==> src/rtl/mul5b_pkg.sv <==
// Shared constants and FSM state encoding for the mul5b_arb multiplier-sharing block.
package mul5b_pkg;

    localparam int unsigned OPW = 5;
    localparam int unsigned PW  = 10;

    typedef enum logic [1:0] {
        IDLE = 2'd0,
        MUL  = 2'd1,
        DONE = 2'd2
    } state_e;

endpackage

==> src/rtl/mul5b_arb_if.sv <==
// Requester-side and result-side handshake bundle for mul5b_arb.
interface mul5b_arb_if
    import mul5b_pkg::*;
#(
    parameter int unsigned NREQ = 4,
    parameter int unsigned IDW  = $clog2(NREQ)
);

    logic [NREQ-1:0]      req_valid;
    logic [NREQ*OPW-1:0]  req_x;
    logic [NREQ*OPW-1:0]  req_y;
    logic [NREQ-1:0]      req_ready;
    logic                 out_valid;
    logic                 out_ready;
    logic [PW-1:0]        out_z;
    logic [IDW-1:0]       out_id;

    modport master (
        output req_valid, req_x, req_y, out_ready,
        input  req_ready, out_valid, out_z, out_id
    );

    modport slave (
        input  req_valid, req_x, req_y, out_ready,
        output req_ready, out_valid, out_z, out_id
    );

endinterface

==> src/rtl/mul5b_arb_rr_pick.sv <==
// Round-robin one-hot picker: first set request at or above ptr, wrapping at NREQ-1.
module rr_pick #(
    parameter int unsigned NREQ = 4,
    parameter int unsigned IDW  = $clog2(NREQ)
) (
    input  logic [NREQ-1:0] req,
    input  logic [IDW-1:0]  ptr,
    output logic [NREQ-1:0] gnt,
    output logic [IDW-1:0]  gidx
);

    logic        found;
    int unsigned idx;

    always_comb begin
        gnt   = '0;
        gidx  = '0;
        found = 1'b0;
        idx   = 0;
        for (int unsigned k = 0; k < NREQ; k++) begin
            idx = (32'(ptr) + k) % NREQ;
            if (!found && req[idx]) begin
                found    = 1'b1;
                gnt[idx] = 1'b1;
                gidx     = IDW'(idx);
            end
        end
    end

endmodule

==> src/rtl/mul5bj.sv <==
// 5x5 unsigned array multiplier: sum of shifted partial-product rows, purely combinational.
module mul5bj
    import mul5b_pkg::*;
(
    input  logic [OPW-1:0] x,
    input  logic [OPW-1:0] y,
    output logic [PW-1:0]  z
);

    always_comb begin
        z = '0;
        for (int i = 0; i < int'(OPW); i++) begin
            if (y[i]) begin
                z = z + (PW'(x) << i);
            end
        end
    end

endmodule

==> src/rtl/mul5b_arb.sv <==
// Round-robin arbiter sharing one mul5bj among NREQ requesters.
// Optional MUL5B_ARB_ZERO_SKIP_EN: zero operands bypass the MUL state.
module mul5b_arb
    import mul5b_pkg::*;
#(
    parameter int unsigned NREQ = 4,
    parameter int unsigned IDW  = $clog2(NREQ)
) (
    input  logic       clk,
    input  logic       rst,
    mul5b_arb_if.slave bus
);

    state_e          state_q, state_d;
    logic [IDW-1:0]  ptr_q, ptr_d;
    logic [IDW-1:0]  id_q, id_d;
    logic [OPW-1:0]  opx_q, opx_d;
    logic [OPW-1:0]  opy_q, opy_d;
    logic [PW-1:0]   res_q, res_d;
    logic            out_valid_q, out_valid_d;

    logic [NREQ-1:0] gnt;
    logic [IDW-1:0]  gidx;
    logic [NREQ-1:0] req_ready_c;
    logic [OPW-1:0]  gx_c, gy_c;
    logic [PW-1:0]   z_c;

    rr_pick #(.NREQ(NREQ), .IDW(IDW)) u_pick (
        .req  (bus.req_valid),
        .ptr  (ptr_q),
        .gnt  (gnt),
        .gidx (gidx)
    );

    mul5bj u_mul (
        .x (opx_q),
        .y (opy_q),
        .z (z_c)
    );

    assign gx_c = bus.req_x[OPW*gidx +: OPW];
    assign gy_c = bus.req_y[OPW*gidx +: OPW];

    always_comb begin
        state_d     = state_q;
        ptr_d       = ptr_q;
        id_d        = id_q;
        opx_d       = opx_q;
        opy_d       = opy_q;
        res_d       = res_q;
        out_valid_d = out_valid_q;
        req_ready_c = '0;
        case (state_q)
            IDLE: begin
                if (|bus.req_valid) begin
                    req_ready_c = gnt;
                    opx_d       = gx_c;
                    opy_d       = gy_c;
                    id_d        = gidx;
                    ptr_d       = (gidx == IDW'(NREQ - 1)) ? '0 : gidx + 1'b1;
                    state_d     = MUL;
`ifdef MUL5B_ARB_ZERO_SKIP_EN
                    if (gx_c == '0 || gy_c == '0) begin
                        res_d       = '0;
                        out_valid_d = 1'b1;
                        state_d     = DONE;
                    end
`endif
                end
            end
            MUL: begin
                res_d       = z_c;
                out_valid_d = 1'b1;
                state_d     = DONE;
            end
            DONE: begin
                // Completing the handshake never grants in the same cycle.
                if (bus.out_ready) begin
                    out_valid_d = 1'b0;
                    state_d     = IDLE;
                end
            end
            default: begin
                out_valid_d = 1'b0;
                state_d     = IDLE;
            end
        endcase
    end

    always_ff @(posedge clk or posedge rst) begin
        if (rst) begin
            state_q     <= IDLE;
            ptr_q       <= '0;
            id_q        <= '0;
            opx_q       <= '0;
            opy_q       <= '0;
            res_q       <= '0;
            out_valid_q <= 1'b0;
        end else begin
            state_q     <= state_d;
            ptr_q       <= ptr_d;
            id_q        <= id_d;
            opx_q       <= opx_d;
            opy_q       <= opy_d;
            res_q       <= res_d;
            out_valid_q <= out_valid_d;
        end
    end

    assign bus.req_ready = req_ready_c;
    assign bus.out_valid = out_valid_q;
    assign bus.out_z     = res_q;
    assign bus.out_id    = id_q;

endmodule

==> src/flat_wrapper.sv <==
// flat-port wrapper written by rule: the top's interface ports become plain ports
module mul5b_arb_flat import mul5b_pkg::*;
#(
    parameter int unsigned NREQ = 4,
    parameter int unsigned IDW  = $clog2(NREQ)
)
  (clk, rst, bus_req_valid, bus_req_x, bus_req_y, bus_out_ready, bus_req_ready, bus_out_valid, bus_out_z, bus_out_id);
  mul5b_arb_if #(.NREQ(NREQ), .IDW(IDW)) bus_i ();
  input  logic clk;
  input  logic rst;
  input wire logic [$bits(bus_i.req_valid)-1:0] bus_req_valid;
  input wire logic [$bits(bus_i.req_x)-1:0] bus_req_x;
  input wire logic [$bits(bus_i.req_y)-1:0] bus_req_y;
  input wire logic [$bits(bus_i.out_ready)-1:0] bus_out_ready;
  output wire logic [$bits(bus_i.req_ready)-1:0] bus_req_ready;
  output wire logic [$bits(bus_i.out_valid)-1:0] bus_out_valid;
  output wire logic [$bits(bus_i.out_z)-1:0] bus_out_z;
  output wire logic [$bits(bus_i.out_id)-1:0] bus_out_id;
  assign bus_i.req_valid = bus_req_valid;
  assign bus_i.req_x = bus_req_x;
  assign bus_i.req_y = bus_req_y;
  assign bus_i.out_ready = bus_out_ready;
  assign bus_req_ready = bus_i.req_ready;
  assign bus_out_valid = bus_i.out_valid;
  assign bus_out_z = bus_i.out_z;
  assign bus_out_id = bus_i.out_id;
  mul5b_arb #(.NREQ(NREQ), .IDW(IDW)) u_core (.clk(clk), .rst(rst), .bus(bus_i));
endmodule
==> config.mk <==
export PLATFORM = ihp-sg13g2
export DESIGN_NAME = mul5b_arb_flat
export DESIGN_NICKNAME = d
export VERILOG_FILES = /design/src/rtl/mul5b_pkg.sv /design/src/rtl/mul5b_arb_if.sv /design/src/rtl/mul5b_arb_rr_pick.sv /design/src/rtl/mul5bj.sv /design/src/rtl/mul5b_arb.sv /design/src/flat_wrapper.sv
export SDC_FILE = /design/constraint.sdc
export NUM_CORES = 1
export LEC_CHECK = 0
export BUFFER_PORTS_ARGS = -buffer_cell sg13g2_buf_2
export CORE_ASPECT_RATIO = 0.7
export CORE_MARGIN = 30
export CORE_UTILIZATION = 53
export CTS_CLUSTER_SIZE = 5
export DETAILED_ROUTE_END_ITERATION = 6
export PLACE_DENSITY = 0.78
export SLEW_MARGIN = 20
export SYNTH_ARGS = -nofsm -noshare
export SYNTH_HDL_FRONTEND = slang
export SYNTH_SLANG_ARGS = --single-unit
==> constraint.sdc <==
create_clock -name clk -period 2.3 [get_ports clk]
set_clock_uncertainty 0.15 [all_clocks]
set_input_delay 0.69 -clock clk [delete_from_list [all_inputs] [get_ports clk]]
set_output_delay 0.69 -clock clk [all_outputs]
set_load 0.02 [all_outputs]
==> ihp-sg13g2_excerpts/config.mk <==
# From ihp-sg13g2/config.mk (excerpt)
# A value set with ?= is a default, which the design's own settings replace.
export DONT_USE_CELLS += \
sg13g2_lgcp_1 \
sg13g2_sighold \
sg13g2_slgcp_1 \
sg13g2_dfrbp_2
export CORE_MARGIN ?= 17.5
export PLACE_DENSITY ?= 0.65
export MIN_ROUTING_LAYER    ?= Metal2
export MAX_ROUTING_LAYER    ?= Metal5
==> ihp-sg13g2_excerpts/tech.lef <==
# From ihp-sg13g2/lef/sg13g2_tech.lef (excerpt)
LAYER Metal2
  TYPE ROUTING ;
  DIRECTION VERTICAL ;
  PITCH 0.48 ;
  WIDTH 0.20 ;
END Metal2
LAYER Metal3
  TYPE ROUTING ;
  DIRECTION HORIZONTAL ;
  PITCH 0.42 ;
  WIDTH 0.20 ;
END Metal3
LAYER Metal4
  TYPE ROUTING ;
  DIRECTION VERTICAL ;
  PITCH 0.48 ;
  WIDTH 0.20 ;
END Metal4
LAYER Metal5
  TYPE ROUTING ;
  DIRECTION HORIZONTAL ;
  PITCH 0.42 ;
  WIDTH 0.20 ;
END Metal5
# From ihp-sg13g2/lef/sg13g2_stdcell.lef (excerpt)
SITE CoreSite
  CLASS CORE ;
  SIZE 0.48 BY 3.78 ;
END CoreSite
==> ihp-sg13g2_excerpts/setRC.tcl <==
# From ihp-sg13g2/setRC.tcl (excerpt)
# kohm/um and pF/um, for estimates until the routed wires are extracted.
set_layer_rc -layer Metal2 -resistance 2.53519E-03 -capacitance 1.69121E-04
set_layer_rc -layer Metal3 -resistance 1.54329E-03 -capacitance 1.82832E-04
set_layer_rc -layer Metal4 -resistance 6.31424E-04 -capacitance 1.66454E-04
set_layer_rc -layer Metal5 -resistance 6.84051E-04 -capacitance 8.57431E-05
set_wire_rc -signal -resistance 2.07259E-03 -capacitance 1.73072E-04
set_wire_rc -clock -resistance 2.48603E-03 -capacitance 1.44812E-04
==> ihp-sg13g2_excerpts/cells.lib <==
/* Excerpt of the cell library that the flow read, with its values unchanged. Cells: for some kinds
   of gate, the type with the most total area after synthesis of run 1. Some cells of the worst
   setup path after layout of run 1 are included. Delay tables are given for some arcs of that path,
   cut to the rows and columns near its slews and loads. Where several tables fit an arc's edges,
   the slowest sets its delay; tables that set no delay on this path are left out. Everything else
   is left out. */
/* ihp-sg13g2/lib/sg13g2_stdcell_typ_1p20V_25C.lib */
library (sg13g2_stdcell_typ_1p20V_25C) {
  delay_model : table_lookup;
  capacitive_load_unit (1,pf);
  leakage_power_unit : "1pW";
  time_unit : "1ns";
  voltage_unit : "1V";
  nom_temperature : 25;
  nom_voltage : 1.2;
  operating_conditions (sg13g2_stdcell_typ_1p20V_25C) {
    process : 1;
    temperature : 25;
    voltage : 1.2;
  }
  lu_table_template (TIMING_DELAY_7x7ds1) {
    variable_1 : input_net_transition;
    variable_2 : total_output_net_capacitance;
  }
  cell (sg13g2_a21oi_1) {
    area : 9.072;
    pin (Y) {
      direction : "output";
      function : "!((A1*A2)+B1)";
      max_capacitance : 0.3;
      timing () {
        related_pin : "B1";
        timing_sense : negative_unate;
        timing_type : combinational;
        when : "(A1 * !A2)";
        cell_rise (TIMING_DELAY_7x7ds1) {
          index_1 ("0.0186, 0.0966");
          index_2 ("0.001, 0.0234");
          values ( \
            "0.0442518, 0.177882", \
            "0.0714742, 0.213119" \
          );
        }
      }
    }
    pin (A1) {
      direction : "input";
      capacitance : 0.00301392;
      rise_capacitance : 0.00298592;
      fall_capacitance : 0.00304192;
    }
    pin (A2) {
      direction : "input";
      capacitance : 0.00304949;
      rise_capacitance : 0.00309582;
      fall_capacitance : 0.00300316;
    }
    pin (B1) {
      direction : "input";
      capacitance : 0.00287829;
      rise_capacitance : 0.0029488;
      fall_capacitance : 0.00280779;
    }
  }
  cell (sg13g2_buf_1) {
    area : 7.2576;
    pin (X) {
      direction : "output";
      function : "A";
      max_capacitance : 0.3;
      timing () {
        related_pin : "A";
        timing_sense : positive_unate;
        timing_type : combinational;
        cell_fall (TIMING_DELAY_7x7ds1) {
          index_1 ("0.0186, 0.0966, 0.174");
          index_2 ("0.001, 0.0234");
          values ( \
            "0.0526983, 0.107891", \
            "0.0854813, 0.142136", \
            "0.105421, 0.163464" \
          );
        }
      }
    }
    pin (A) {
      direction : "input";
      capacitance : 0.00226339;
      rise_capacitance : 0.00229273;
      fall_capacitance : 0.00223405;
    }
  }
  cell (sg13g2_dfrbpq_1) {
    area : 48.9888;
    cell_leakage_power : 510.516;
    pin (Q) {
      direction : "output";
      function : "IQ";
      max_capacitance : 0.3;
    }
    pin (CLK) {
      direction : "input";
      capacitance : 0.00276968;
      rise_capacitance : 0.00296935;
      fall_capacitance : 0.00253673;
    }
    pin (D) {
      direction : "input";
      capacitance : 0.00141962;
      rise_capacitance : 0.00140953;
      fall_capacitance : 0.00142972;
    }
    pin (RESET_B) {
      direction : "input";
      capacitance : 0.00508666;
      rise_capacitance : 0.00509659;
      fall_capacitance : 0.00507838;
    }
    ff (IQ,IQN) {
      clear : "RESET_B'";
      clocked_on : "CLK";
      next_state : "D";
    }
  }
  cell (sg13g2_inv_1) {
    area : 5.4432;
    pin (Y) {
      direction : "output";
      function : "!(A)";
      max_capacitance : 0.3;
      timing () {
        related_pin : "A";
        timing_sense : negative_unate;
        timing_type : combinational;
        cell_rise (TIMING_DELAY_7x7ds1) {
          index_1 ("0.0186, 0.0966");
          index_2 ("0.001, 0.0234");
          values ( \
            "0.0205647, 0.0848969", \
            "0.0398334, 0.127379" \
          );
        }
      }
    }
    pin (A) {
      direction : "input";
      capacitance : 0.00286745;
      rise_capacitance : 0.0029192;
      fall_capacitance : 0.00281571;
    }
  }
  cell (sg13g2_mux4_1) {
    area : 38.1024;
    cell_leakage_power : 464.975;
    pin (X) {
      direction : "output";
      function : "(A0*(!S0*!S1))+(A1*(S0*!S1))+(A2*(!S0*S1))+(A3*(S0*S1))";
      max_capacitance : 0.3;
    }
    pin (A0) {
      direction : "input";
      capacitance : 0.0027824;
      rise_capacitance : 0.00282588;
      fall_capacitance : 0.00273892;
    }
    pin (A1) {
      direction : "input";
      capacitance : 0.00275974;
      rise_capacitance : 0.00280055;
      fall_capacitance : 0.00271894;
    }
    pin (A2) {
      direction : "input";
      capacitance : 0.00278105;
      rise_capacitance : 0.0028228;
      fall_capacitance : 0.0027393;
    }
    pin (A3) {
      direction : "input";
      capacitance : 0.00284281;
      rise_capacitance : 0.00288339;
      fall_capacitance : 0.00280222;
    }
    pin (S0) {
      direction : "input";
      capacitance : 0.00824878;
      rise_capacitance : 0.00983066;
      fall_capacitance : 0.0066669;
    }
    pin (S1) {
      direction : "input";
      capacitance : 0.00501805;
      rise_capacitance : 0.0050733;
      fall_capacitance : 0.0049628;
    }
  }
  cell (sg13g2_nand4_1) {
    area : 10.8864;
    pin (Y) {
      direction : "output";
      function : "!(A*B*C*D)";
      max_capacitance : 0.3;
      timing () {
        related_pin : "D";
        timing_sense : negative_unate;
        timing_type : combinational;
        cell_fall (TIMING_DELAY_7x7ds1) {
          index_1 ("0.0186, 0.0966, 0.174");
          index_2 ("0.001, 0.0234");
          values ( \
            "0.0829563, 0.26089", \
            "0.108794, 0.289985", \
            "0.1265, 0.313436" \
          );
        }
      }
    }
    pin (A) {
      direction : "input";
      capacitance : 0.00287103;
      rise_capacitance : 0.00290247;
      fall_capacitance : 0.00283958;
    }
    pin (B) {
      direction : "input";
      capacitance : 0.00301034;
      rise_capacitance : 0.00310698;
      fall_capacitance : 0.00291369;
    }
    pin (C) {
      direction : "input";
      capacitance : 0.00302907;
      rise_capacitance : 0.00313842;
      fall_capacitance : 0.00291972;
    }
    pin (D) {
      direction : "input";
      capacitance : 0.00299934;
      rise_capacitance : 0.00312127;
      fall_capacitance : 0.00287742;
    }
  }
  cell (sg13g2_nor3_1) {
    area : 9.072;
    pin (Y) {
      direction : "output";
      function : "!(A+B+C)";
      max_capacitance : 0.3;
      timing () {
        related_pin : "A";
        timing_sense : negative_unate;
        timing_type : combinational;
        cell_fall (TIMING_DELAY_7x7ds1) {
          index_1 ("0.0186, 0.0966");
          index_2 ("0.001, 0.0234, 0.039");
          values ( \
            "0.0278029, 0.0786997, 0.112268", \
            "0.0590057, 0.125673, 0.161481" \
          );
        }
      }
    }
    pin (A) {
      direction : "input";
      capacitance : 0.00301098;
      rise_capacitance : 0.00297013;
      fall_capacitance : 0.00305182;
    }
    pin (B) {
      direction : "input";
      capacitance : 0.00302226;
      rise_capacitance : 0.00301265;
      fall_capacitance : 0.00303188;
    }
    pin (C) {
      direction : "input";
      capacitance : 0.00289876;
      rise_capacitance : 0.00297618;
      fall_capacitance : 0.00282134;
    }
  }
  cell (sg13g2_o21ai_1) {
    area : 9.072;
    cell_leakage_power : 126.64;
    pin (Y) {
      direction : "output";
      function : "!((A1+A2)*B1)";
      max_capacitance : 0.3;
    }
    pin (A1) {
      direction : "input";
      capacitance : 0.00337155;
      rise_capacitance : 0.00346418;
      fall_capacitance : 0.00327892;
    }
    pin (A2) {
      direction : "input";
      capacitance : 0.0033406;
      rise_capacitance : 0.00352754;
      fall_capacitance : 0.00315366;
    }
    pin (B1) {
      direction : "input";
      capacitance : 0.00320963;
      rise_capacitance : 0.00329962;
      fall_capacitance : 0.00311964;
    }
  }
  cell (sg13g2_or4_1) {
    area : 14.5152;
    pin (X) {
      direction : "output";
      function : "(A+B+C+D)";
      max_capacitance : 0.3;
      timing () {
        related_pin : "B";
        timing_sense : positive_unate;
        timing_type : combinational;
        cell_fall (TIMING_DELAY_7x7ds1) {
          index_1 ("0.0186, 0.0966");
          index_2 ("0.001, 0.0234, 0.039");
          values ( \
            "0.181325, 0.268258, 0.309495", \
            "0.207851, 0.294941, 0.336359" \
          );
        }
      }
    }
    pin (A) {
      direction : "input";
      capacitance : 0.00258785;
      rise_capacitance : 0.00260102;
      fall_capacitance : 0.00257468;
    }
    pin (B) {
      direction : "input";
      capacitance : 0.00249715;
      rise_capacitance : 0.00253225;
      fall_capacitance : 0.00246206;
    }
    pin (C) {
      direction : "input";
      capacitance : 0.00246439;
      rise_capacitance : 0.00251537;
      fall_capacitance : 0.00241342;
    }
    pin (D) {
      direction : "input";
      capacitance : 0.00238229;
      rise_capacitance : 0.00248657;
      fall_capacitance : 0.00227801;
    }
  }
}
# After elaboration in Yosys (flattened, before gate mapping)
# Cells that the tools add are included.
[classes]
addsub = 8
mul = 1
n_eq_ne = 5
muxes = 40
n_lt_le_gt_ge = 8
bitwise_logic = 4
n_shift = 2
n_reduce_logical = 15
[op_table]
columns = ["operator", "count"]
rows = [
  ["10-bit 2-to-1 mux", 4],
  ["20-bit by 6-bit indexed part select with 5-bit output", 2],
  ["4-bit 2-to-1 mux", 6],
  ["2-bit 2-to-1 mux", 7],
  ["2-bit by 3-bit less-than comparator with 1-bit output (second input constant)", 4],
  ["1-bit 2-to-1 mux", 12],
  ["4-bit OR", 3],
  ["10-bit by 6-bit adder with 10-bit output", 1],
  ["10-bit by 7-bit adder with 10-bit output", 1],
  ["10-bit by 8-bit adder with 10-bit output", 1],
  ["10-bit by 9-bit adder with 10-bit output", 1],
  ["1-bit binary-select mux with 2-bit select", 4],
  ["1-bit demux with 2-bit select", 4],
  ["2-bit by 1-bit >= comparator with 1-bit output (second input constant)", 4],
  ["1-bit logical AND", 7],
  ["2-bit case mux with 3 select lines", 1],
  ["2-bit AND reduction", 3],
  ["3-bit by 2-bit multiplier with 5-bit output (first input constant)", 1],
  ["5-bit 2-to-1 mux", 1],
  ["2-bit by 1-bit adder with 2-bit output (second input constant)", 2],
  ["2-bit adder (second input constant)", 2],
  ["2-bit == test (second input constant)", 2],
  ["4-bit OR reduction", 1],
  ["1-bit zero test", 3],
  ["other kinds (6)", 6],
]
[word_totals]
out_inout_bits = 17
elab_cells = 90
regBits = 27
in_bits = 47

# Longest topological paths before layout
# Gate-level depths: netlist of run 1.
[logic_depth]
depth_word = 14
depth_mapped = 18
mapped_depth_nobuf = 13

# Modules after synthesis
# A second synthesis of run 1 with hierarchy kept.
[hier_totals]
hier_cells = 336
hier_area_um2 = 5018.4
[modules_own_cells]
columns = ["mod", "area_each_um2", "n_inst", "seq_area_each_um2", "cells_per_inst"]
rows = [
  ["mul5b_arb", 2442.2, 1, 1322.7, 82],
  ["mul5bj", 2249.7, 1, 0.0, 223],
  ["rr_pick", 326.5, 1, 0.0, 31],
]

# Worst setup path after synthesis of run 1
# OpenSTA, ideal clock, no wires.
[synth_timing]
path_kind = "input to output"
start = "input bus_req_valid[0]"
end = "output bus_req_ready[3]"
t_arrival_ns = 1.731
n_path_buf = 3
stages = 8
required_time_ns = 1.460
slack_ns = -0.271
cell_sequence = "buf_1 -> and2_1 -> o21ai_1 -> a21oi_1 -> or2_1 -> buf_1 -> buf_1 -> nor2_1"
[synth_between]
elab_chain_len = 14
word_cells_on_any_way = 27
classes_between = "17 x mux; 3 x bitwise; 7 x reduce/logical"
[synth_lines]
columns = ["element", "line", "source"]
rows = [
  ["start, declared", "flat_wrapper.sv:11", "input wire logic [$bits(bus_i.req_valid)-1:0] bus_req_valid;"],
  ["1-bit binary-select mux with 2-bit select", "mul5b_arb_rr_pick.sv:22", "if (!found && req[idx]) begin"],
  ["1-bit 2-to-1 mux (not written as such)", "mul5b_arb_rr_pick.sv:22", ""],
  ["1-bit 2-to-1 mux", "mul5b_arb_rr_pick.sv:22", ""],
  ["1-bit zero test", "mul5b_arb_rr_pick.sv:22", ""],
  ["1-bit logical AND", "mul5b_arb_rr_pick.sv:22", ""],
  ["1-bit 2-to-1 mux", "mul5b_arb_rr_pick.sv:22", ""],
  ["1-bit zero test", "mul5b_arb_rr_pick.sv:22", ""],
  ["1-bit logical AND", "mul5b_arb_rr_pick.sv:22", ""],
  ["1-bit 2-to-1 mux", "mul5b_arb_rr_pick.sv:22", ""],
  ["1-bit zero test", "mul5b_arb_rr_pick.sv:22", ""],
  ["1-bit logical AND", "mul5b_arb_rr_pick.sv:22", ""],
  ["4-bit 2-to-1 mux", "mul5b_arb_rr_pick.sv:22", ""],
  ["4-bit 2-to-1 mux *", "mul5b_arb.sv:55", "if (|bus.req_valid) begin"],
  ["4-bit 2-to-1 mux *", "mul5b_arb.sv:53", "case (state_q)"],
  ["end, declared", "flat_wrapper.sv:15", "output wire logic [$bits(bus_i.req_ready)-1:0] bus_req_ready;"],
]
# Every way passes the cells marked *; elsewhere a longest branch is shown, timed or not. The select of a mux whose other input is x is not followed.

# Worst setup path after layout of run 1
[layout_timing]
start = "register u_core.opy_q[0]"
end = "register u_core.res_q[7], in the netlist u_core.bus.out_z[7]"
[layout_between]
elab_chain_len = 9
[layout_lines]
columns = ["element", "line", "source"]
rows = [
  ["start, declared", "mul5b_arb.sv:18", "logic [OPW-1:0] opy_q, opy_d;"],
  ["start signal, assigned", "mul5b_arb.sv:104", "opy_q <= opy_d;"],
  ["5-bit 2-to-1 mux *", "mul5bj.sv:13", "if (y[i]) begin"],
  ["10-bit by 6-bit adder with 10-bit output", "mul5bj.sv:14", "z = z + (PW'(x) << i);"],
  ["10-bit 2-to-1 mux *", "mul5bj.sv:13", ""],
  ["10-bit by 7-bit adder with 10-bit output", "mul5bj.sv:14", ""],
  ["10-bit 2-to-1 mux *", "mul5bj.sv:13", ""],
  ["10-bit by 8-bit adder with 10-bit output", "mul5bj.sv:14", ""],
  ["10-bit 2-to-1 mux *", "mul5bj.sv:13", ""],
  ["10-bit by 9-bit adder with 10-bit output", "mul5bj.sv:14", ""],
  ["10-bit 2-to-1 mux *", "mul5bj.sv:13", ""],
  ["end signal, assigned", "mul5b_arb.sv:105", "res_q <= res_d;"],
  ["end, declared", "mul5b_arb.sv:19", "logic [PW-1:0] res_q, res_d;"],
]
# Every way passes the cells marked *; elsewhere a longest branch is shown, timed or not.
# A chain may end at the register's enable or synchronous reset.

# The excerpt's cells in the synthesized netlist of run 1
[synth_cell_usage]
columns = ["lib_cell", "count", "area_um2"]
rows = [
  ["dfrbpq_1", 27, 1322.7],
  ["o21ai_1", 46, 417.3],
  ["mux4_1", 10, 381.0],
  ["a21oi_1", 28, 254.0],
  ["buf_1", 27, 196.0],
  ["inv_1", 20, 108.9],
  ["nor3_1", 9, 81.6],
  ["nand4_1", 7, 76.2],
  ["or4_1", 3, 43.5],
  ["types not in the excerpt (24)", 226, 2434.6],
  ["all cells", 403, 5315.9],
]

# Cell delays on the worst setup path of the routed design of run 1
# With extracted wires. A load is pins plus wire; the timer also models wire resistance, so a delay can differ from the table's value at that load.
[layout_path_start]
path_kind = "register to register"
launch_clock_arrival_ns = 0.1948
[layout_arcs]
columns = ["lib_cell", "pins", "edge_in_out", "wire_delay_in_ns", "input_slew_ns", "load_pF", "cell_delay_ns", "t_out_ns"]
rows = [
  ["dfrbpq_2", "CLK to Q", "rise to fall", 0.0000, 0.0487, 0.0309, 0.2217, 0.4165],
  ["buf_8", "A to X", "fall to fall", 0.0004, 0.0598, 0.0106, 0.0861, 0.5030],
  ["and2_1", "B to X", "fall to fall", 0.0001, 0.0210, 0.0108, 0.0874, 0.5905],
  ["buf_1", "A to X", "fall to fall", 0.0001, 0.0436, 0.0077, 0.0798, 0.6704],
  ["a22oi_1", "A1 to Y", "fall to rise", 0.0000, 0.0334, 0.0050, 0.0828, 0.7532],
  ["a21o_1", "A1 to X", "rise to rise", 0.0000, 0.0818, 0.0210, 0.1729, 0.9262],
  ["buf_1", "A to X", "rise to rise", 0.0002, 0.0968, 0.0036, 0.0907, 1.0171],
  ["nand4_1", "D to Y", "rise to fall", 0.0000, 0.0275, 0.0077, 0.1392, 1.1563],
  ["a21oi_1", "A1 to Y", "fall to rise", 0.0000, 0.1256, 0.0077, 0.1208, 1.2772],
  ["nor3_1", "A to Y", "rise to fall", 0.0001, 0.0904, 0.0093, 0.0807, 1.3580],
  ["or4_1", "B to X", "fall to fall", 0.0000, 0.0542, 0.0197, 0.2658, 1.6238],
  ["buf_1", "A to X", "fall to fall", 0.0005, 0.0991, 0.0061, 0.0990, 1.7233],
  ["inv_1", "A to Y", "fall to rise", 0.0000, 0.0305, 0.0208, 0.0832, 1.8066],
  ["buf_1", "A to X", "rise to rise", 0.0004, 0.0914, 0.0045, 0.0910, 1.8980],
  ["nand4_1", "C to Y", "rise to fall", 0.0000, 0.0304, 0.0047, 0.1125, 2.0105],
  ["nand4_1", "B to Y", "fall to rise", 0.0000, 0.1054, 0.0033, 0.0700, 2.0806],
  ["buf_2", "A to X", "rise to rise", 0.0000, 0.0492, 0.0163, 0.0942, 2.1748],
  ["buf_1", "A to X", "rise to rise", 0.0004, 0.0443, 0.0050, 0.0725, 2.2477],
  ["nor3_1", "C to Y", "rise to fall", 0.0000, 0.0307, 0.0049, 0.0368, 2.2845],
  ["a21oi_1", "B1 to Y", "fall to rise", 0.0000, 0.0503, 0.0064, 0.0882, 2.3727],
  ["nand3_1", "C to Y", "rise to fall", 0.0001, 0.0875, 0.0034, 0.0952, 2.4681],
]
[layout_capture]
t_arrival_ns = 2.4681
required_time_ns = 2.2245
slack_ns = -0.2436

==> results of run 1 <==
==> worst max path at each step <==
stage / from / end / slack (ps) / cells past startpoint
2_1_floorplan: u_core.opy_q[0]$_DFFE_PP0P_ / u_core.bus.out_z[8]$_DFFE_PP0P_ / -90 / 16
3_3_place_gp: u_core.opx_q[2]$_DFFE_PP0P_ / u_core.bus.out_z[8]$_DFFE_PP0P_ / -200 / 16
3_5_place_dp: u_core.opx_q[2]$_DFFE_PP0P_ / u_core.bus.out_z[8]$_DFFE_PP0P_ / -330 / 16
4_1_cts: u_core.opy_q[0]$_DFFE_PP0P_ / u_core.bus.out_z[9]$_DFFE_PP0P_ / -170 / 17
5_1_grt: u_core.opy_q[0]$_DFFE_PP0P_ / u_core.bus.out_z[8]$_DFFE_PP0P_ / -390 / 16
6_report: u_core.opy_q[0]$_DFFE_PP0P_ / u_core.bus.out_z[7]$_DFFE_PP0P_ / -240 / 20
==> worst reg2reg max path, stage by stage (launching register included) <==
cell and delay, ps:
dfrbpq_2 220, buf_8 90, and2_1 90, buf_1 80, a22oi_1 80, a21o_1 170
buf_1 90, nand4_1 140, a21oi_1 120, nor3_1 80, or4_1 270, buf_1 100
inv_1 80, buf_1 90, nand4_1 110, nand4_1 70, buf_2 90, buf_1 70
nor3_1 40, a21oi_1 90, nand3_1 100
==> layer usage <==
metal   global-route usage [%]  up-vias  share of wire [%]
Metal5                       0        -               0.13
Metal4                       0        4                3.8
Metal3                   11.34      136                 42
Metal2                   19.17     1597                 55
Metal1                       -     1788                  -
==> per-stage QoR <==
stage,setup WS [ps],instance area (um2),setup TNS (ps),std cells,hold slack [ps]
6_report,-243.6,6708,-843.7,571,150.0
5_1_grt,-389.1,6708,-1531,571,164.8
4_1_cts,-167.7,6673,-603.9,568,152.4
3_5_place_dp,-331.7,6414,-1076,549,130.3
3_3_place_gp,-196.6,6414,-624.8,549,126.6
2_1_floorplan,-88.19,5331,-221.3,403,170.8
==> kinds of logic (layout without fill, tap and decap cells) <==
family / Yosys count / in the layout
AO/OA/AOI/OAI: 112 / 112
XOR/XNOR: 12 / 12
buffers and inverters: 66 / 234
flip-flops: 27 / 27
multiplexers: 18 / 18
AND/OR/NAND/NOR: 168 / 168
==> layout by cell type (no fill, tap or decap), types with 3 or more instances in the layout <==
| cell type | n |
|---|---|
| buf_2 | 81 |
| a21oi_2 | 4 |
| nand4_1 | 7 |
| a221oi_1 | 12 |
| or4_1 | 3 |
| inv_1 | 20 |
| xnor2_1 | 10 |
| nor2_1 | 20 |
| and3_1 | 7 |
| and4_1 | 3 |
| buf_1 | 118 |
| mux2_1 | 8 |
| nor2b_1 | 8 |
| buf_8 | 5 |
| a21oi_1 | 24 |
| buf_4 | 9 |
| a22oi_1 | 8 |
| nand3_1 | 23 |
| or2_1 | 8 |
| mux4_1 | 10 |
| or3_1 | 3 |
| and2_1 | 10 |
| dfrbpq_1 | 21 |
| nand2b_1 | 4 |
| a21o_1 | 18 |
| nand2_1 | 48 |
| nor3_1 | 8 |
| nor2b_2 | 3 |
| o21ai_1 | 46 |
| nand3b_1 | 4 |
| dfrbpq_2 | 6 |
==> flip-flops by register name, summed over array words and instances, names as in the netlist <==
signal,count
u_core.bus.out_z,10
u_core.opx_q,5
u_core.bus.out_id,2
u_core.bus.out_valid,1
u_core.ptr_q,2
u_core.state_q,2
u_core.opy_q,5
==> what timing repair did <==
action / in CTS / in global routing
pin swaps: 26 / 14
endpoints found under the setup margin: 4 / 5
setup buffers: 13 / 3
resized for setup: 23 / 4
==> final cells by class <==
| type | count | share of cell area, % |
|---|---|---|
| clock inverters | 1 | 0.08115 |
| clock buffers | 5 | 1.082 |
| flip-flops and latches | 27 | 19.88 |
| multi-input cells | 310 | 50.96 |
| inverters | 20 | 1.650 |
| repair buffers | 208 | 26.35 |
==> out/metrics.cfg, run 1 <==
[floorplan]
initial_core_util_pct = 53.70
core_area_um2 = 9899
die_h_um = 143.8
num_io_pins = 64
fp.dieArea_um2 = 25840
tap_cells = 0
die_w_um = 179.7
fp-row-count = 22

[timing]
drv_slew = 0
fin_crit_sh_pct = 110.6
fmax_mhz = 393.1
finalWorstSetupSlack_ps = -243.6
relSlewSlack_pct = 84.67
final.min_clock_period_ps = 2544
worst_pin_slew_ps = 384.5
rsz0062_at_grt = true
setup_viol = 4
drv_fanout = 0
hold_violations = 0

[clocking]
cts.sinks = 27
htreeDepth = 2
path_clk_slew_ps = 50
numCtsBuffers = 5
cts_tree = done
root_buffer = buf_4
clock_path_buffers = 2
clock_latency_ps = 200
ctsHoldBuffers = 0

[run]
maxCapViolations = 0

[synth]
ys_types = 33
ys.flop_type = dfrbpq_1
muxShareOfSynthArea_pct = 9.898
seq_area_frac_synth_pct = 24.88
synthXorXnorAreaFrac_pct = 3.277
synth_common_cells = nand2_1 (49), o21ai_1 (46), a21oi_1 (28), buf_1 (27), dfrbpq_1 (27)
synth.avg_cell_area_um2 = 13.19
synth_comb_area_leader = simple AND/OR/NAND/NOR gates
synth.largest_area_cell = dfrbpq_1
synth_cells = 403
ys_seq_elements = 27
yosys_warnings = 1
synth_compound_area_share_pct = 21.84
post_synth_and_or_nand_nor_area_fraction_pct = 28.36
synth_top_area_share_pct = 24.88
synth_most_common_cell = nand2_1
netlist_area_um2 = 5316
synth.net_count = 450
synthTopCellsByArea = dfrbpq_1 (25%), o21ai_1 (7.9%), mux4_1 (7.2%), nand2_1 (6.7%), a21oi_1 (4.8%)

[worst_setup_path]
crit_path_frequent_cell = buf_1
critPathBufInv = 8
r2r_start = u_core.opy_q[0]$_DFFE_PP0P_
slowest_stage = or4_1
path_delay_family = simple AND/OR/NAND/NOR gates
r2r_end = u_core.bus.out_z[7]$_DFFE_PP0P_
required_ps = 2220
end_kind = flip-flop
crit_chain = buf_8 > and2_1 > buf_1 > a22oi_1 > a21o_1 > buf_1 > nand4_1 > a21oi_1 > nor3_1 > or4_1 > buf_1 > inv_1 > buf_1 > nand4_1 > nand4_1 > buf_2 > buf_1 > nor3_1 > a21oi_1 > nand3_1
path_max_fanout = 6
r2r_cells = 20
r2r_slack_ps = -240
path_class = reg -> reg
start_kind = flip-flop
crit_arrival_ps = 2470
cp_slowest_stage_delay_ps = 270

[placed_design]
portBuffers = 63
hpwl_um = 11760
place.gp.congestion = 0.5193

[run_status]
violations = negative setup slack
status = finished with violations

[cells_and_area]
finish.utilization_pct = 67.76
final_layout_size_suffix_gt1_share_pct = 20.49
multiInputGateArea_um2 = 3418
final.fill_count = 525
nNetsFinal = 619
syn_to_final_growth_pct = 26.18
seq_area_um2 = 1334
antenna_cells = 0

[global_route]
grt_start_max_net_pins = 9
antenna_found_initial = 0
grt_pass1_wl_um = 22000
grt_pass1_vias = 3427
grt.overflow.total = 0
grtUsageTotal_pct = 7.395

[detailed_routing]
routed_via_density = 6.173
metal4WireLength_um = 540
wl_metal3_um = 5886
drc = 0
wl_metal2_um = 7727
drt_pass1_iterations = 5
routed_wl_um = 14170
drtIter0Drc = 221
ant_nets = 0
avgRoutedWirePerCell_um = 24.82
vias = 3525

[min_path]
hold_class = reg -> reg
hp-start = u_core.bus.out_z[2]$_DFFE_PP0P_
hold_end = u_core.bus.out_z[2]$_DFFE_PP0P_
min_path_cells = 2

Power of run 1 is left out: the tool's default activity adds up to more than one toggle a clock period on the data nets, which glitch-free logic cannot reach.
==> inputs of run 2 (changes only) <==
--- a/config.mk
+++ b/config.mk
@@ -8,11 +8,12 @@
 export BUFFER_PORTS_ARGS = -buffer_cell sg13g2_buf_2
 export CORE_ASPECT_RATIO = 0.7
 export CORE_MARGIN = 30
-export CORE_UTILIZATION = 53
+export CORE_UTILIZATION = 52
 export CTS_CLUSTER_SIZE = 5
 export DETAILED_ROUTE_END_ITERATION = 6
 export PLACE_DENSITY = 0.78
 export SLEW_MARGIN = 20
 export SYNTH_ARGS = -nofsm -noshare
 export SYNTH_HDL_FRONTEND = slang
+export SYNTH_HIERARCHICAL = 1
 export SYNTH_SLANG_ARGS = --single-unit
==> run 2 against run 1 <==
Effect of this change: the flow still finishes with violations (negative setup slack); first-iteration DRC count is 21% lower; register-to-register slack worse by 80 ps; via count down 11%; critical path type unchanged; largest cell class unchanged.
==> out/metrics.cfg, run 2 <==
[synth]
synth_common_cells = nand2_1 (37), o21ai_1 (31), dfrbpq_1 (27), mux2_1 (23), nor2_1 (20)
synth.largest_area_cell = dfrbpq_1
ys_types = 37
netlist_area_um2 = 5019
synth.net_count = 383
synth_top_area_share_pct = 26.36
seq_area_frac_synth_pct = 26.36
yosys_warnings = 6
ys.flop_type = dfrbpq_1
synth_cells = 336
synthTopCellsByArea = dfrbpq_1 (26%), mux2_1 (8.3%), mux4_1 (7.6%), o21ai_1 (5.6%), nand2_1 (5.4%)
synth_most_common_cell = nand2_1
synth.avg_cell_area_um2 = 14.94
ys_seq_elements = 27

[cells_and_area]
largest_reg_flops = 10
final.fill_count = 452
final_common_cell = buf_1
syn_to_final_growth_pct = 30.01
antenna_cells = 0
final_cell_mix = buf_1 (119), buf_2 (83), nand2_1 (34)
finish.utilization_pct = 70.18
nNetsFinal = 573
final_layout_size_suffix_gt1_share_pct = 25.24

[detailed_routing]
routed_via_density = 5.947
wl_metal2_um = 7274
vias = 3134
drt_pass1_iterations = 4
metal4WireLength_um = 485
wl_metal3_um = 5369
top_layer = Metal5
drtIter0Drc = 174
routed_wl_um = 13140
ant_nets = 0
drc = 0
avgRoutedWirePerCell_um = 24.94

[global_route]
grt.overflow.total = 0
grt_pass1_wl_um = 20080
grtUsageTotal_pct = 6.778
antenna_found_initial = 0
grt_start_max_net_pins = 9
grt_pass1_vias = 3217

[clocking]
htreeDepth = 2
path_clk_slew_ps = 50
cts_tree = done
clock_path_buffers = 2
numCtsBuffers = 5
cts.sinks = 27
clock_latency_ps = 190
root_buffer = buf_4

[timing]
setup_viol = 4
rsz0062_at_grt = true
fmax_mhz = 381.2
finalWorstSetupSlack_ps = -323.6
final.min_clock_period_ps = 2624
hold_violations = 0
worst_pin_slew_ps = 313.5
drv_fanout = 0
relSlewSlack_pct = 87.50
fin_crit_sh_pct = 114.1
drv_slew = 0

[floorplan]
tap_cells = 0
initial_core_util_pct = 53.98
die_h_um = 142.2
fp.dieArea_um2 = 25230
fp-row-count = 21
num_io_pins = 64
core_area_um2 = 9297
die_w_um = 177.4

[run_status]
status = finished with violations
violations = negative setup slack

[worst_setup_path]
crit_path_frequent_cell = a21oi_2
required_ps = 2240
worst-path-stages = 17
r2r_cells = 17
slowest_stage = xor2_1
cp_slowest_stage_delay_ps = 230
path_delay_family = compound AO/OA/AOI/OAI gates
crit_chain = buf_2 > nand2_1 > o21ai_1 > a21oi_2 > and4_1 > nor4_2 > xor2_1 > buf_1 > nand2_1 > and4_1 > a221oi_1 > buf_2 > a21oi_2 > o21ai_1 > a21o_1 > a21oi_2 > mux2_1
r2r_slack_ps = -320
r2r_start = u_core/opx_q[1]$_DFFE_PP0P_
startpoint = u_core/opx_q[1]$_DFFE_PP0P_
crit_end = u_core/bus.out_z[9]$_DFFE_PP0P_
crit_arrival_ps = 2560
path_class = reg -> reg
r2r_end = u_core/bus.out_z[9]$_DFFE_PP0P_
path_max_fanout = 4
critPathBufInv = 3
start_kind = flip-flop
end_kind = flip-flop

[placed_design]
place.gp.congestion = 0.5084
portBuffers = 63
hpwl_um = 10690

[min_path]
hold_class = reg -> reg

[run]
maxCapViolations = 0

## run 2: cell count changes in the layout (fill, tap and decap cells not counted), moves of 4 or more
cell,change
nand2_1,-14
mux2_2,+9
o21ai_1,-15
and3_1,-6
mux2_1,+15
a21o_1,-7
nor2_1,-4
a21oi_1,-9
nand3_1,-13
xor2_1,+4
## run 2: worst min path at each step
stage                               startpoint  slack, ps                              end  cells after the start
2_1_floorplan      u_core/opy_q[4]$_DFFE_PP0P_        150      u_core/opy_q[4]$_DFFE_PP0P_                      1
3_3_place_gp   u_core/bus.out_z[9]$_DFFE_PP0P_        160  u_core/bus.out_z[9]$_DFFE_PP0P_                      1
3_5_place_dp   u_core/bus.out_z[6]$_DFFE_PP0P_        160  u_core/bus.out_z[6]$_DFFE_PP0P_                      1
4_1_cts        u_core/bus.out_z[2]$_DFFE_PP0P_        180  u_core/bus.out_z[2]$_DFFE_PP0P_                      1
5_1_grt        u_core/bus.out_z[2]$_DFFE_PP0P_        190  u_core/bus.out_z[2]$_DFFE_PP0P_                      1
6_report       u_core/bus.out_z[2]$_DFFE_PP0P_        170  u_core/bus.out_z[2]$_DFFE_PP0P_                      1
## run 2: kinds of logic (layout without fill, tap and decap cells)
kind of cell | Yosys count | after routing | synth area share (%)
muxes | 42 | 42 | 19.49
DFF | 27 | 27 | 26.36
AOI/OAI and AO/OA | 80 | 80 | 16.81
xor gates and xnor gates | 15 | 15 | 4.339
buffers and inverters | 41 | 232 | 8.966
and+or+nand+nor | 131 | 131 | 24.04
## run 2: timing repair
item	CTS	global route
setup buffers	17	8
setup endpoints to repair	4	5
resized for setup	11	8
pin swaps	16	21
cloned	0	0
hold buffers	0	0
## run 2: final cells by class
type	count	area (um2)	area share (%)
Clock inverter	1	5.443	0.08343
Sequential cell	27	1334	20.44
Clock buffer	7	87.09	1.335
Multi-Input combinational cell	268	3297	50.53
Inverter	19	108.9	1.669
Timing Repair Buffer	205	1693	25.95
## run 2: layer usage
layer / global-route usage [%] / vias to the layer above
Metal5: 0 / -
Metal4: 0 / 2
Metal3: 10.21 / 115
Metal2: 17.79 / 1402
Metal1: - / 1615
## run 2: worst register-to-register path, stage delays in order (launching register included)
cell	delay, ps
dfrbpq_2	220
buf_2	100
nand2_1	80
o21ai_1	160
a21oi_2	130
and4_1	120
nor4_2	210
xor2_1	230
buf_1	120
nand2_1	90
and4_1	120
a221oi_1	100
buf_2	140
a21oi_2	90
o21ai_1	140
a21o_1	150
a21oi_2	60
mux2_1	120
## run 2: stage by stage
step	instance area, um2	hold slack (ps)	cells	TNS (ps)	worst slack, ps
floorplan	5057	154.7	336	-458.8	-164.1
global placement	6198	159.4	496	-752.3	-239.9
detailed placement	6198	158.5	496	-1214	-337.2
CTS	6441	178.8	520	-863.1	-241.0
global route	6525	185.6	527	-1776	-449.5
finish	6525	174.8	527	-1189	-323.6
Power of run 2 is left out for the same reason.
